`src/rtl/score_display_ctrl.sv`:
```
// Score sequencer and display scheduler for the four-digit seven-segment path:
// BCD score/best registers, digit-serial catch adder and game-over blink/best sequence.
module score_display_ctrl #(
  parameter int BLINK_HALF  = 25_000_000,
  parameter int BLINK_COUNT = 3,
  parameter int BEST_HOLD   = 50_000_000
) (
  input  logic        clk,
  input  logic        rst,
  input  logic        get,
  input  logic        lose,
  input  logic [3:0]  bar_move_speed,
  output logic [15:0] score,
  output logic [15:0] best,
  output logic [15:0] disp_digits,
  output logic        disp_blank,
  output logic        busy,
  output logic        game_over,
  output logic        new_best
);

  typedef enum logic [2:0] {
    S_PLAY      = 3'd0,
    S_ADD       = 3'd1,
    S_CMP       = 3'd2,
    S_BLINK     = 3'd3,
    S_SHOW_BEST = 3'd4
  } state_e;

  localparam int TMAX = (BLINK_HALF > BEST_HOLD) ? BLINK_HALF : BEST_HOLD;
  localparam int TW   = $clog2(TMAX + 1);
  localparam int HW   = $clog2(2 * BLINK_COUNT + 1);
  localparam logic [TW-1:0] BLINK_LAST = TW'(BLINK_HALF - 1);
  localparam logic [HW-1:0] HALF_LAST  = HW'(2 * BLINK_COUNT - 1);
  localparam logic [TW-1:0] HOLD_LAST  = TW'(BEST_HOLD - 1);

  state_e        state_q;
  logic          get_q, lose_q;
  logic [15:0]   score_q, best_q, disp_q, work_q, addend_q;
  logic          blank_q, busy_q, game_over_q, new_best_q, nb_flag_q;
  logic          pend_q, carry_q;
  logic [3:0]    pend_spd_q;
  logic [1:0]    k_q;
  logic [TW-1:0] timer_q;
  logic [HW-1:0] half_q;

  logic          get_edge_d, lose_edge_d;
  logic [3:0]    add_spd_d;
  logic [4:0]    digit_d;
  logic [15:0]   work_d;

  // One BCD digit add; returns {carry_out, digit}. The 4-bit subtract wraps correctly for sums 10..19.
  function automatic logic [4:0] bcd_digit_add(input logic [3:0] a, input logic [3:0] b,
                                               input logic cin);
    logic [4:0] sum;
    sum = {1'b0, a} + {1'b0, b} + {4'd0, cin};
    if (sum > 5'd9) begin
      return {1'b1, sum[3:0] - 4'd10};
    end else begin
      return {1'b0, sum[3:0]};
    end
  endfunction

  function automatic logic [7:0] speed_to_bcd(input logic [3:0] spd);
    if (spd >= 4'd10) begin
      return {4'd1, spd - 4'd10};
    end else begin
      return {4'd0, spd};
    end
  endfunction

  // Edge detection and the current digit of the serial adder.
  always_comb begin
    get_edge_d  = get & ~get_q;
    lose_edge_d = lose & ~lose_q;
    add_spd_d   = pend_q ? pend_spd_q : bar_move_speed;
    digit_d     = bcd_digit_add(work_q[{k_q, 2'b00} +: 4], addend_q[{k_q, 2'b00} +: 4], carry_q);
    work_d      = work_q;
    work_d[{k_q, 2'b00} +: 4] = digit_d[3:0];
  end

  // Sequencer state, score registers and registered display outputs.
  always_ff @(posedge clk) begin
    if (rst) begin
      state_q     <= S_PLAY;
      get_q       <= 1'b1;
      lose_q      <= 1'b1;
      score_q     <= 16'h0000;
      best_q      <= 16'h0000;
      disp_q      <= 16'h0000;
      work_q      <= 16'h0000;
      addend_q    <= 16'h0000;
      blank_q     <= 1'b0;
      busy_q      <= 1'b0;
      game_over_q <= 1'b0;
      new_best_q  <= 1'b0;
      nb_flag_q   <= 1'b0;
      pend_q      <= 1'b0;
      pend_spd_q  <= 4'd0;
      carry_q     <= 1'b0;
      k_q         <= 2'd0;
      timer_q     <= '0;
      half_q      <= '0;
    end else begin
      get_q  <= get;
      lose_q <= lose;
      case (state_q)
        S_PLAY: begin
          if (lose_edge_d) begin
            state_q     <= S_CMP;
            pend_q      <= 1'b0;
            game_over_q <= 1'b1;
          end else if (pend_q || get_edge_d) begin
            // a queued catch takes precedence; a fresh edge in the same cycle is dropped
            state_q  <= S_ADD;
            work_q   <= score_q;
            addend_q <= {8'h00, speed_to_bcd(add_spd_d)};
            k_q      <= 2'd0;
            carry_q  <= 1'b0;
            busy_q   <= 1'b1;
            pend_q   <= 1'b0;
          end
        end
        S_ADD: begin
          if (lose_edge_d) begin
            state_q     <= S_CMP;
            busy_q      <= 1'b0;
            pend_q      <= 1'b0;
            game_over_q <= 1'b1;
          end else begin
            if (get_edge_d && !pend_q) begin
              pend_q     <= 1'b1;
              pend_spd_q <= bar_move_speed;
            end
            work_q  <= work_d;
            carry_q <= digit_d[4];
            k_q     <= k_q + 2'd1;
            if (k_q == 2'd3) begin
              state_q <= S_PLAY;
              busy_q  <= 1'b0;
              score_q <= digit_d[4] ? 16'h9999 : work_d;
              disp_q  <= digit_d[4] ? 16'h9999 : work_d;
            end
          end
        end
        S_CMP: begin
          if (score_q > best_q) begin
            best_q    <= score_q;
            nb_flag_q <= 1'b1;
          end
          state_q <= S_BLINK;
          timer_q <= '0;
          half_q  <= '0;
          blank_q <= 1'b1;
        end
        S_BLINK: begin
          if (timer_q == BLINK_LAST) begin
            timer_q <= '0;
            if (half_q == HALF_LAST) begin
              state_q    <= S_SHOW_BEST;
              blank_q    <= 1'b0;
              disp_q     <= best_q;
              new_best_q <= nb_flag_q;
            end else begin
              half_q  <= half_q + HW'(1);
              blank_q <= ~blank_q;
            end
          end else begin
            timer_q <= timer_q + TW'(1);
          end
        end
        S_SHOW_BEST: begin
          if (timer_q == HOLD_LAST) begin
            timer_q     <= '0;
            state_q     <= S_PLAY;
            score_q     <= 16'h0000;
            disp_q      <= 16'h0000;
            nb_flag_q   <= 1'b0;
            new_best_q  <= 1'b0;
            game_over_q <= 1'b0;
          end else begin
            timer_q <= timer_q + TW'(1);
          end
        end
        default: begin
          state_q <= S_PLAY;
        end
      endcase
    end
  end

  assign score       = score_q;
  assign best        = best_q;
  assign disp_digits = disp_q;
  assign disp_blank  = blank_q;
  assign busy        = busy_q;
  assign game_over   = game_over_q;
  assign new_best    = new_best_q;

endmodule

```
`config.mk`:
```
export PLATFORM = ihp-sg13g2
export DESIGN_NAME = score_display_ctrl
export DESIGN_NICKNAME = d
export VERILOG_FILES = /design/src/rtl/score_display_ctrl.sv
export SDC_FILE = /design/constraint.sdc
export NUM_CORES = 1
export LEC_CHECK = 0
export ABC_AREA = 1
export BUFFER_PORTS_ARGS = -buffer_cell sg13g2_buf_4
export CORE_MARGIN = 18
export CORE_UTILIZATION = 51
export CTS_BUF_LIST = sg13g2_buf_16
export CTS_CLUSTER_DIAMETER = 40
export DETAILED_ROUTE_END_ITERATION = 10
export PLACE_DENSITY = 0.71
export SKIP_LAST_GASP = 1
export SLEW_MARGIN = 15
export SYNTH_ARGS = -nofsm -noshare
export SYNTH_HDL_FRONTEND = slang
export SYNTH_SLANG_ARGS = --single-unit
export TNS_END_PERCENT = 1
```
`constraint.sdc`:
```
create_clock -name clk -period 2.3 [get_ports clk]
set_input_delay 0.23 -clock clk [delete_from_list [all_inputs] [get_ports clk]]
set_output_delay 0.23 -clock clk [all_outputs]
set_load 0.02 [all_outputs]
```
# ---- After elaboration in Yosys (flattened, before gate mapping)
# Cells that the tools add are included.
dict set report totals {
  latch_bits 0
  out_inout_bits 52
  rom_bits 0
  mem_bits_rw 0
  inputBits 8
  wordCells 146
  mem_count 0
  ff_bits 119
}
dict set report classes {
  n_eq_ne 21
  add_sub_neg 8
  n_lt_le_gt_ge 3
  multipliers 0
  bitwise 6
  muxes 58
  shift 4
  n_reduce_logical 27
  div_mod_pow 0
}
# operator count
set ops {}
lappend ops {{$mux 16} 9}
lappend ops {{$pmux 26 s3} 1}
lappend ops {{$pmux 16 s2} 2}
lappend ops {{$mux 26} 2}
lappend ops {{$pmux 16 s3} 1}
lappend ops {{$shiftx 16x5->4} 2}
lappend ops {{$mux 3} 9}
lappend ops {{$add 26x1->26 const B} 1}
lappend ops {{$eq 26x25->1 const B} 1}
lappend ops {{$eq 26x26->1 const B} 1}
lappend ops {{$ne 2x2->1 const B} 9}
lappend ops {{$reduce_and 3->1} 6}
lappend ops {{$mux 1} 17}
lappend ops {{$bwmux 16} 1}
lappend ops {{$gt 16x16->1} 1}
lappend ops {{$reduce_and 4->1} 4}
lappend ops {{$shift 4x6->16 const A} 1}
lappend ops {{$shiftx 4x6->16} 1}
lappend ops {{$pmux 3 s5} 1}
lappend ops {{$pmux 1 s2} 7}
lappend ops {{$reduce_bool 2->1} 6}
lappend ops {{$mux 5} 2}
lappend ops {{$ne 3x3->1 const B} 3}
lappend ops {{$sub 4x4->4 const B} 2}
lappend ops {{27 further kinds} 37}

# ---- Longest topological paths before layout
# Gate-level depths: netlist of the first run.
dict set report logic_depth {
  depth_word 11
  mapped_depth 22
  depth_no_buf 21
}

# ---- Least setup slack after synthesis of the first run
# OpenSTA, ideal clock, no wires.
dict set report synth_timing {
  kind {reg2reg}
  startpoint {register timer_q[0]}
  endpoint {register timer_q[23]}
  path_buffers 0
  setup_ns 0.126
  required_ns 2.174
  period_less_slack_ns 1.725
  arrival_ns 1.599
  slack_ns 0.575
  stages_incl_launch_ff 20
  cell_sequence {dfrbpq_1 nand2_2 nor2_2 nand2_2 nor2b_2 nand2_2 nor2b_2 nand3_1 nor2_2 nand2_2 inv_4 nand2_2 nor2_2 nand2_2 nor2_2 nand3_1 nor2b_2 a21oi_1 nand3b_1 a21oi_1}
}
dict set report synth_via {
  elab_chain_cells 3
  word_cells_on_any_way 6
  classes_between {add/sub (1); eq/ne (2); mux (3)}
}
# element line_no
set synth_rtl {}
lappend synth_rtl {{from (decl)} 44} ;# logic [TW-1:0] timer_q;
lappend synth_rtl {{from (signal assigned)} 169} ;# timer_q <= timer_q + TW'(1);
lappend synth_rtl {{from (signal assigned)} 182} ;# timer_q <= timer_q + TW'(1);
lappend synth_rtl {{$add 26x1->26 (tied with other cells)} {169, 182}}
lappend synth_rtl {{$mux 26, on equally long branches} {173, 157}}
lappend synth_rtl {{$pmux 26 s3 *} 107} ;# case (state_q)
# Mark *: on every way between the ends. The rest lies on a longest branch, timed or not.
# A chain may end at the register's enable or synchronous reset.

# ---- Worst setup path after layout of the first run
dict set report layout_timing {
  startpoint {register k_q[1]}
  endpoint {register disp_q[11] (netlist: disp_digits[11])}
}
dict set report layout_via {
  elab_chain_cells 11
  word_cells_on_any_way 18
  classes_between {add/sub (4); order compare (1); eq/ne (2); shift (4); mux (6); reduce/logical (1)}
}
# element line_no
set layout_rtl {}
lappend layout_rtl {{from (decl)} 43} ;# logic [1:0] k_q;
lappend layout_rtl {{from (signal assigned)} 137} ;# k_q <= k_q + 2'd1;
lappend layout_rtl {{$shiftx 16x5->4} 77} ;# digit_d = bcd_digit_add(work_q[{k_q, 2'b00} +: 4], addend_q[{k_q, 2'b00} +: 4], carry_q);
lappend layout_rtl {{$add 4x4->5} 56} ;# sum = {1'b0, a} + {1'b0, b} + {4'd0, cin};
lappend layout_rtl {{$add 5x1->5} 56}
lappend layout_rtl {{$sub 4x4->4 or $gt 5x4->1 (tied branches)} {58, 57}}
lappend layout_rtl {{$mux 5} 57} ;# if (sum > 5'd9) begin
lappend layout_rtl {{$shiftx 4x6->16} 79} ;# work_d[{k_q, 2'b00} +: 4] = digit_d[3:0];
lappend layout_rtl {{$bwmux 16} 79}
lappend layout_rtl {{$mux 16} 142} ;# disp_q <= digit_d[4] ? 16'h9999 : work_d;
lappend layout_rtl {{$mux 16} 138} ;# if (k_q == 2'd3) begin
lappend layout_rtl {{$mux 16} 125} ;# if (lose_edge_d) begin
lappend layout_rtl {{$pmux 16 s3} 107}
lappend layout_rtl {{to (signal assigned)} 142}
lappend layout_rtl {{to (signal assigned)} 162} ;# disp_q <= best_q;
lappend layout_rtl {{to (decl)} 39} ;# logic [15:0] score_q, best_q, disp_q, work_q, addend_q;
# Parallel ways exist; a longest one is shown, timed or not. The select of a mux whose other input is x is not followed.

==> results.cfg, run 1 <==
[floorplanning]
i_o_pin_cnt = 60
fp.coreArea_um2 = 23200
tapcell.inserted = 0
dieWidth_um = 190
die_h_um = 190
die_area_um2 = 36000
initial_util = 0.521
placement_rows = 40

[clock_network]
cts.root.buffer_cell = buf_16
cts-htree-levels = 5
number_of_buffers_inserted_to_repair_setup_after_cts = 0
tritoncts.num_buffers = 49
cts_hold_repair.buffers = 0
cts.sink_count = 116
tritoncts_clock_tree = done
clock_latency_reported_for_the_late_side_of_the_worst_skew_pair_ns = 0.29
cts-root-to-sink-buffers = 3
clkSlewWorstSetupHoldPaths_ns = 0.02

[place]
dpl_worst_slack_ns = 0.225
io_buffers = 59
gpl.final_weighted_congestion = 0.470
hpwl_mm = 19.4

[route]
drtPass1Iterations = 5
vias_per_cell = 5.75
final_antenna_net_count = 0
wire_per_inst_um = 22.3
via_count = 6524
route.detailed.drc = 0
drt-total-wl_mm = 25.4
initialDrtViolationCount = 488

[worst_setup_path]
critical_path.reg2reg.startpoint = k_q[1]$_SDFFE_PP0P_
startpoint_type = flop
crit_arrival_ns = 2.29
highest_fanout_seen_on_the_critical_path = 8
critical_path.cell_chain = nand2_1, inv_4, buf_1, a22oi_1, nand2_1, xnor2_1, xnor2_1, nand2_2, nand2_2, nand2_2, inv_4, buf_1, nand3_1, nand2_1, a21oi_1
critical-path-top-delay-family = simple AND/OR/NAND/NOR gates
endpoint_kind_of_the_worst_setup_timing_path = flop
cp_class = flop to flop
ff2ff_path_depth = 15
critical_path.reg2reg.endpoint = disp_digits[11]$_SDFFE_PP0P_
critical_path.slowest_cell = dfrbpq_1
rrSetupSlack_ns = 0.17
cp.required_ns = 2.46
worst_path_largest_cell_delay_ns = 0.27
count_of_buffering_cells_on_the_critical_path_with_inverters_included = 4

[cells_and_area]
num-nets-final = 1133
final_util = 0.698
fraction_of_layout_instances_using_a_drive_strength_above_1 = 0.130
areaGrowthSynthToFinish_pct = 34.0
antenna_cells = 0

[yosys]
synthesis.area_um2 = 12100
synth.mux.area_fraction = 0
synth_simple_gate_area_frac = 0.250
synth_xor_area_frac = 0.00842
synth_top_flop_cell = dfrbpq_1
syn_inst = 877
main_combinational_cell_family_by_area_after_synthesis = simple AND/OR/NAND/NOR gates
synth_cell_types = 31
yosysSeqAreaShare = 0.471
netlist.area_leader.share = 0.471
synth_top_cells_by_count = a21oi_1 (147), nand2_1 (147), dfrbpq_1 (116)
synth_area_leaders = dfrbpq_1 (47%), a21oi_1 (11%), nand2_1 (8.8%), o21ai_1 (5.4%), inv_1 (4.5%)
ys_ff_latch = 116
synth_area_per_cell_um2 = 13.8
yosys.area.top_type = dfrbpq_1
synthesis.yosys.warnings = 1
synthesized_area_fraction_occupied_by_ao_oa_aoi_and_oai_cells = 0.191

[global_route]
grt_pass1_wl_mm = 40.5
global_route.peak_usage_layer = Metal2
number_of_global_route_vias_before_repair = 6311
globalRoutemetal3Util = 0.151
metal2_routing_resource_usage_after_global_routing = 0.248
antenna_violations_before_repair = 0
track_usage = 0.0972
pin_count_of_the_biggest_net_entering_global_routing = 17
gr-usage-metal4 = 0.00149
overflow = 0

[power_and_ir_drop]
total_leakage_power_uw = 0.553
p_per_area_nw_per_um2 = 576
worst_ir_drop_vdd_mv = 6.93

[hold_path]
hold_path_startpoint = rst
worst_hold_path.endpoint = timer_q[15]$_SDFFE_PP0P_
worstHoldPathCells = 2
hold_path_class = primary input to flop

[timing]
final_hold_viol_count = 0
layout_worst_path_cycle_share = 0.925
hold_slack_ns = 0.106
relSlewSlack = 0.855
report.final.setup_viol = 0
worst_slew_pin_slew_ns = 0.362
timing.final.max_slew_violations = 0
fanout_violations = 1
final_period_minus_worst_setup_slack_ns = 2.13
clock_skew_ns = 0.00459
grt_setup_unrepaired = true
setup_tns_ns = 0
timing.fmax_ghz = 0.470
layout_setup_ws_ns = 0.172

[status]
violations_in_the_final_reports = max-fanout violations
status = finished, violations left

[run]
timing.max_cap.violations = 0
## cell families after synthesis
kind of cell	after synthesis
DFF	116
and+or+nand+nor	359
AOI/OAI and AO/OA	246
xor gates and xnor gates	7
other	1
buffers and inverters	148
## worst max-delay path by stage
stage | to | cells past startpoint | start
final | disp_digits[11]$_SDFFE_PP0P_ | 15 | k_q[1]$_SDFFE_PP0P_
after global routing | disp_digits[11]$_SDFFE_PP0P_ | 15 | k_q[1]$_SDFFE_PP0P_
after CTS | score[8]$_SDFFE_PP0P_ | 12 | timer_q[17]$_SDFFE_PP0P_
after detailed placement | score[8]$_SDFFE_PP0P_ | 12 | timer_q[17]$_SDFFE_PP0P_
after global placement | disp_digits[11]$_SDFFE_PP0P_ | 15 | k_q[1]$_SDFFE_PP0P_
after floorplan | timer_q[23]$_SDFFE_PP0P_ | 19 | timer_q[0]$_SDFFE_PP0P_
## state kept, by name, summed over array words and instances, names as in the netlist
register     flops
game_over        1
half_q           3
lose_q           1
nb_flag_q        1
carry_q          1
work_q          16
busy             1
pend_q           1
score           16
best            16
new_best         1
timer_q         26
disp_blank       1
disp_digits     16
pend_spd_q       4
k_q              2
addend_q         5
get_q            1
state_q          3
## placed cells by master (no fill, tap or decap), types with 2 or more instances in the layout
cell type	count
nor2_1	58
dfrbpq_1	116
nor4_1	8
a21o_1	3
nand2b_1	19
inv_4	3
xnor2_1	6
nand4_1	13
tiehi	116
o21ai_1	72
nand2_1	147
nor3_1	24
nand3b_1	3
nand3_1	51
nor2_2	10
nor3_2	2
inv_1	112
buf_1	60
a21oi_1	147
a221oi_1	4
buf_4	59
inv_2	5
buf_2	3
nand2_2	12
nor2b_1	7
nor2b_2	3
buf_16	49
a22oi_1	20
## power by group
part	switching, uW	internal (uW)	total [uW]
Clock	975	3090	4070
Sequential	194	3210	3410
Combinational	1160	686	1840
Total	2330	6990	9320
## per-stage QoR
step	instance area (um2)	total power, uW	cells
floorplan	12900	4540	992
global placement	13900	5240	1074
detailed placement	13900	5250	1074
CTS	16200	9340	1135
global route	16200	9690	1135
finish	16200	9320	1135
## worst reg2reg max path: cells and delay by family, from the launching register on
kind / cells / stage delay (ns)
and+or+nand+nor: 7 / 0.80
buffers and inverters: 4 / 0.47
xor gates and xnor gates: 2 / 0.29
DFF: 1 / 0.27
AOI/OAI and AO/OA: 2 / 0.17
## routing by layer
layer	share of wire	wire [um]
Metal2	0.50	12600
Metal3	0.45	11500
Metal4	0.050	1260
Metal5	0.00012	3
## layout make-up
cell class | instances | area (um2)
multi-input combinational | 612 | 5420
tie | 116 | 842
clock inverter | 12 | 65.3
inverter | 108 | 613
timing repair buffer | 122 | 1320
fill | 1116 | 6990
clock buffer | 49 | 2220
sequential | 116 | 5680
## what timing repair did
| action | in CTS | in global routing |
|---|---|---|
| endpoints found under the setup margin | 0 | 10 |
| resized for setup | 0 | 1 |
| hold endpoints to repair | 0 | 0 |
(Power assumes the default switching activity.)
==> run 2: changes to the inputs <==
==> constraint.sdc (replaced) <==
create_clock -name clk -period 2.6 [get_ports clk]
set_input_delay 0.26 -clock clk [delete_from_list [all_inputs] [get_ports clk]]
set_output_delay 0.26 -clock clk [all_outputs]
set_load 0.02 [all_outputs]
==> run 2 against run 1 <==
Compared with the run above: sequential cell count is the same; die area stayed put; the flow still finishes with violations (max-fanout violations); critical endpoint is now best[9]$_SDFFE_PP0P_; core utilization shrank 0.20 points; global-route usage grew 0.084 points; routed wire length rose by 1.0%; highest routed layer is now Metal4; clock power is 11% lower; sequential power is 12% lower; via count decreased by 1.9%.
==> results.cfg, run 2 (synthesis results as in run 1) <==
[place]
gpl.final_weighted_congestion = 0.472
io_buffers = 59
hpwl_mm = 19.4

[cells_and_area]
antenna_cells = 0
areaGrowthSynthToFinish_pct = 33.6
num-nets-final = 1127
final_util = 0.696
final_cell_mix = nand2_1 (147), a21oi_1 (147), dfrbpq_1 (116), tiehi (116), inv_1 (112)
fraction_of_layout_instances_using_a_drive_strength_above_1 = 0.129
largest_reg_flops = 26
fillCellCount = 1179
max_flop_register = timer_q

[worst_setup_path]
startpoint_type = flop
rrSetupSlack_ns = 0.34
ff2ff_path_depth = 13
endpoint_kind_of_the_worst_setup_timing_path = flop
cp_class = flop to flop
critical_path.slowest_cell = nand4_1
crit_cells = 13
critical-path-top-delay-family = simple AND/OR/NAND/NOR gates
crit_arrival_ns = 2.44
critical_path.reg2reg.startpoint = score[15]$_SDFFE_PP0P_
critical_path.reg2reg.endpoint = best[9]$_SDFFE_PP0P_
highest_fanout_seen_on_the_critical_path = 8
count_of_buffering_cells_on_the_critical_path_with_inverters_included = 3
cp.required_ns = 2.77
critical_path.cell_chain = nor2_1, a21oi_1, nor2b_1, inv_1, nor4_1, nand4_1, nor3_1, nor2_1, o21ai_1, buf_1, buf_1, o21ai_1, a21oi_1
worst_path_largest_cell_delay_ns = 0.34

[power_and_ir_drop]
share_comb_of_total_power = 0.197
p_per_area_nw_per_um2 = 511
total_leakage_power_uw = 0.542
power_frac_seq = 0.365
switching_power_uw = 2070
worst_ir_drop_vdd_mv = 8.61
internal-power_uw = 6170
share_clk_of_total_power = 0.438
p_sw_frac = 0.251
fin_total_pwr_uw = 8240

[floorplanning]
tapcell.inserted = 0
dieWidth_um = 190
initial_util = 0.521
placement_rows = 40
die_area_um2 = 36000
i_o_pin_cnt = 60
fp.coreArea_um2 = 23200
die_h_um = 190

[clock_network]
cts-root-to-sink-buffers = 3
cts-htree-levels = 5
cts-resized-gates = 0
tritoncts.num_buffers = 49
number_of_buffers_inserted_to_repair_setup_after_cts = 0
clkSlewWorstSetupHoldPaths_ns = 0.02
cts_hold_repair.buffers = 0
clock_latency_reported_for_the_late_side_of_the_worst_skew_pair_ns = 0.30
cts.sink_count = 116
cts.root.buffer_cell = buf_16
tritoncts_clock_tree = done

[timing]
final_hold_viol_count = 0
relSlewSlack = 0.865
grt_setup_unrepaired = false
setup_tns_ns = 0
clock_skew_ns = 0.0263
timing.fmax_ghz = 0.442
fanout_violations = 1
layout_worst_path_cycle_share = 0.870
report.final.setup_viol = 0
final_period_minus_worst_setup_slack_ns = 2.26
worst_slew_pin_slew_ns = 0.340
timing.final.max_slew_violations = 0

[global_route]
gr-usage-metal4 = 0.00149
metal2_routing_resource_usage_after_global_routing = 0.249
number_of_global_route_vias_before_repair = 6448
track_usage = 0.0980
global_route.peak_usage_layer = Metal2
antenna_violations_before_repair = 0
globalRoutemetal3Util = 0.152
grt_pass1_wl_mm = 40.9
overflow = 0
pin_count_of_the_biggest_net_entering_global_routing = 17

[run]
timing.max_cap.violations = 0

[route]
final_antenna_net_count = 0
vias_per_cell = 5.67
drt-total-wl_mm = 25.6
detailroute.wirelength.metal4_um = 866
routed-wl-metal3_mm = 11.3
initialDrtViolationCount = 290
drtPass1Iterations = 4
route.detailed.drc = 0
via_count = 6397
wire_per_inst_um = 22.7
detail_route.wirelength.metal2_mm = 13.5

[hold_path]
worstHoldPathCells = 3
hold_path_class = primary input to flop
worst_hold_path.endpoint = lose_q$_SDFF_PP1_
hold_path_startpoint = lose

[status]
violations_in_the_final_reports = max-fanout violations
status = finished, violations left
run 2: cell types whose count changed in the layout (fill, tap and decap cells not counted):
cell / change
nor2_2: -1
buf_1: -6
nor2_1: +1
run 2: how the worst max path moves through the flow:
stage / from / endpoint / slack, ns
2_1_floorplan: timer_q[0]$_SDFFE_PP0P_ / timer_q[23]$_SDFFE_PP0P_ / 0.87
3_3_place_gp: score[15]$_SDFFE_PP0P_ / best[9]$_SDFFE_PP0P_ / 0.44
3_5_place_dp: score[15]$_SDFFE_PP0P_ / best[9]$_SDFFE_PP0P_ / 0.41
4_1_cts: score[15]$_SDFFE_PP0P_ / best[9]$_SDFFE_PP0P_ / 0.39
5_1_grt: score[15]$_SDFFE_PP0P_ / best[9]$_SDFFE_PP0P_ / 0.07
6_report: score[15]$_SDFFE_PP0P_ / best[9]$_SDFFE_PP0P_ / 0.34
run 2: worst reg2reg max path, delay by kind of cell (launching register included):
kind | cells | stage delay [ns]
compound gates | 4 | 0.37
simple gates | 6 | 1.03
flops | 1 | 0.26
buf+inv | 3 | 0.47
run 2: metal layers:
| metal | part of all wire | up-vias |
|---|---|---|
| Metal1 | - | 3417 |
| Metal2 | 0.53 | 2845 |
| Metal3 | 0.44 | 135 |
| Metal4 | 0.034 | 0 |
| Metal5 | 0 | - |
run 2: power groups by stage:
stage | Combinational (uW) | Clock (uW) | Sequential (uW)
after global placement | 1600 | 0 | 3030
after detailed placement | 1610 | 0 | 3030
final | 1620 | 3610 | 3010
after global routing | 1800 | 3740 | 3050
after CTS | 1620 | 3630 | 3020
after floorplan | 944 | 0 | 3070
run 2: through the flow:
stage          std cells  setup slack (ns)  hold slack, ns  instance area [um2]
3_5_place_dp        1068             0.405           0.281                13800
4_1_cts             1129             0.390           0.148                16100
3_3_place_gp        1068             0.444           0.276                13800
5_1_grt             1129            0.0695           0.157                16100
2_1_floorplan        992             0.875           0.267                12900
6_report            1129             0.337           0.161                16100
run 2: final cells by class:
| class | count | area (um2) | area share |
|---|---|---|---|
| Timing Repair Buffer | 116 | 1280 | 0.0791 |
| Multi-Input combinational cell | 612 | 5410 | 0.336 |
| Tie cell | 116 | 842 | 0.0522 |
| Inverter | 108 | 613 | 0.0381 |
| Clock buffer | 49 | 2220 | 0.138 |
| Sequential cell | 116 | 5680 | 0.353 |
| Clock inverter | 12 | 65.3 | 0.00405 |
==> run 3: changes to the inputs <==
--- a/config.mk
+++ b/config.mk
@@ -13,6 +13,7 @@
 export CTS_CLUSTER_DIAMETER = 40
 export DETAILED_ROUTE_END_ITERATION = 10
 export PLACE_DENSITY = 0.71
+export REMOVE_ABC_BUFFERS = 1
 export SKIP_LAST_GASP = 1
 export SLEW_MARGIN = 15
 export SYNTH_ARGS = -nofsm -noshare
==> run 3 against run 2 <==
Compared with the run above: the flow still finishes with violations (max-fanout violations); hold slack got worse by 0.032 ns; cell area fell by 0.12%; non-clock buffer count fell by 3; sequential cell count did not move; worst setup slack improved by 0.091 ns; critical path depth rose by 1; sequential power barely moved; total power rose by 0.51%; sequential share of layout area barely moved; routed wire length rose by 2.4%; highest routed layer unchanged.
==> results.cfg, run 3 (synthesis results as in run 1) <==
[status]
status = finished, violations left
violations_in_the_final_reports = max-fanout violations

[cells_and_area]
largest_reg_flops = 26
antenna_cells = 0
num-nets-final = 1124
areaGrowthSynthToFinish_pct = 33.4
max_flop_register = timer_q
stdcell_area_um2 = 16100
fillCellCount = 1149
final_cell_mix = nand2_1 (147), a21oi_1 (147), dfrbpq_1 (116), tiehi (116), inv_1 (112)
fraction_of_layout_instances_using_a_drive_strength_above_1 = 0.131
final_util = 0.695

[route]
initialDrtViolationCount = 392
route.detailed.drc = 0
drtPass1Iterations = 4
drt-total-wl_mm = 26.2
wire_per_inst_um = 23.3
vias_per_cell = 5.70
final_antenna_net_count = 0
via_count = 6416

[clock_network]
cts-htree-levels = 5
tritoncts.num_buffers = 49
cts-root-to-sink-buffers = 3
clock_latency_reported_for_the_late_side_of_the_worst_skew_pair_ns = 0.28
number_of_buffers_inserted_to_repair_setup_after_cts = 0
cts-resized-gates = 0
cts_hold_repair.buffers = 0
cts.root.buffer_cell = buf_16
clkSlewWorstSetupHoldPaths_ns = 0.02
tritoncts_clock_tree = done
cts.sink_count = 116

[power_and_ir_drop]
share_comb_of_total_power = 0.201
internal-power_uw = 6180
p_per_area_nw_per_um2 = 515
total_leakage_power_uw = 0.552
share_clk_of_total_power = 0.436
worst_ir_drop_vdd_mv = 11.8
power_frac_seq = 0.363
p_sw_frac = 0.254
switching_power_uw = 2110

[place]
gpl.final_weighted_congestion = 0.494
dpl_cell_area_um2 = 13800
hpwl_mm = 19.7
io_buffers = 59

[timing]
clock_skew_ns = 0.00384
final_hold_viol_count = 0
final_period_minus_worst_setup_slack_ns = 2.17
timing.fmax_ghz = 0.460
grt_setup_unrepaired = false
worst_slew_pin_slew_ns = 0.409
report.final.setup_viol = 0
setup_tns_ns = 0
relSlewSlack = 0.837
timing.final.max_slew_violations = 0
fanout_violations = 1
layout_worst_path_cycle_share = 0.835

[floorplanning]
dieWidth_um = 190
die_h_um = 190
initial_util = 0.521
placement_rows = 40
i_o_pin_cnt = 60
tapcell.inserted = 0
die_area_um2 = 36000
fp.coreArea_um2 = 23200

[run]
timing.max_cap.violations = 0

[worst_setup_path]
cp.required_ns = 2.74
ff2ff_path_depth = 14
highest_fanout_seen_on_the_critical_path = 8
cp_class = flop to flop
startpoint_type = flop
endpoint_kind_of_the_worst_setup_timing_path = flop
crit_arrival_ns = 2.32

[global_route]
grt_pass1_wl_mm = 41.7
number_of_global_route_vias_before_repair = 6568
overflow = 0
antenna_violations_before_repair = 0
pin_count_of_the_biggest_net_entering_global_routing = 17
track_usage = 0.0997

[hold_path]
worstHoldPathCells = 2
hold_path_class = primary input to flop
-- run 3: cell count changes in the layout (fill, tap and decap cells not counted) --
cell | previous run | this run
buf_2 | 3 | 4
buf_1 | 54 | 50
-- run 3: critical path: stages (launching register included) --
cell,delay [ns]
dfrbpq_1,0.28
nand2_1,0.23
inv_4,0.05
buf_1,0.17
a22oi_1,0.09
nand2_1,0.08
xnor2_1,0.12
nand2_1,0.10
nand2_1,0.06
a21oi_1,0.11
o21ai_1,0.24
nand3_1,0.19
nand2_1,0.09
nand3_1,0.11
a21oi_1,0.12
-- run 3: metal layers --
metal,wire length (um),vias up,global-route usage,share of wire
Metal5,0,-,0,0
Metal4,672,0,0,0.026
Metal3,12800,102,0.175,0.49
Metal2,12700,2913,0.230,0.48
Metal1,-,3401,-,-
-- run 3: stage by stage --
stage / cells / worst slack (ns) / hold WS (ns) / power (uW)
2_1_floorplan: 952 / 0.349 / 0.268 / 3950
3_3_place_gp: 1065 / 0.458 / 0.280 / 4650
3_5_place_dp: 1065 / 0.478 / 0.281 / 4670
4_1_cts: 1126 / 0.468 / 0.103 / 8310
5_1_grt: 1126 / 0.220 / 0.109 / 8610
6_report: 1126 / 0.428 / 0.129 / 8280
-- run 3: worst paths after layout --
| path | from | end | slack (ns) |
|---|---|---|---|
| hold reg to reg | pend_spd_q[0]$_SDFFE_PP0P_ | pend_spd_q[0]$_SDFFE_PP0P_ | 0.28 |
| setup reg to reg | k_q[1]$_SDFFE_PP0P_ | disp_digits[14]$_SDFFE_PP0P_ | 0.43 |
| hold / removal | rst | timer_q[15]$_SDFFE_PP0P_ | 0.13 |
| setup / recovery | k_q[1]$_SDFFE_PP0P_ | disp_digits[14]$_SDFFE_PP0P_ | 0.43 |
-- run 3: power groups by stage --
stage / sequential (uW) / combinational, uW / clock (uW)
2_1_floorplan: 3080 / 870 / 0
5_1_grt: 3040 / 1850 / 3720
6_report: 3010 / 1660 / 3610
3_3_place_gp: 3020 / 1620 / 0
4_1_cts: 3010 / 1670 / 3630
3_5_place_dp: 3020 / 1640 / 0
-- run 3: area by class of cell --
class	instances	area [um2]	area share
sequential	116	5680	0.353
multi-input combinational	612	5410	0.336
clock buffer	49	2220	0.138
timing repair buffer	113	1260	0.0780
tie	116	842	0.0523
inverter	108	613	0.0381
clock inverter	12	65.3	0.00406
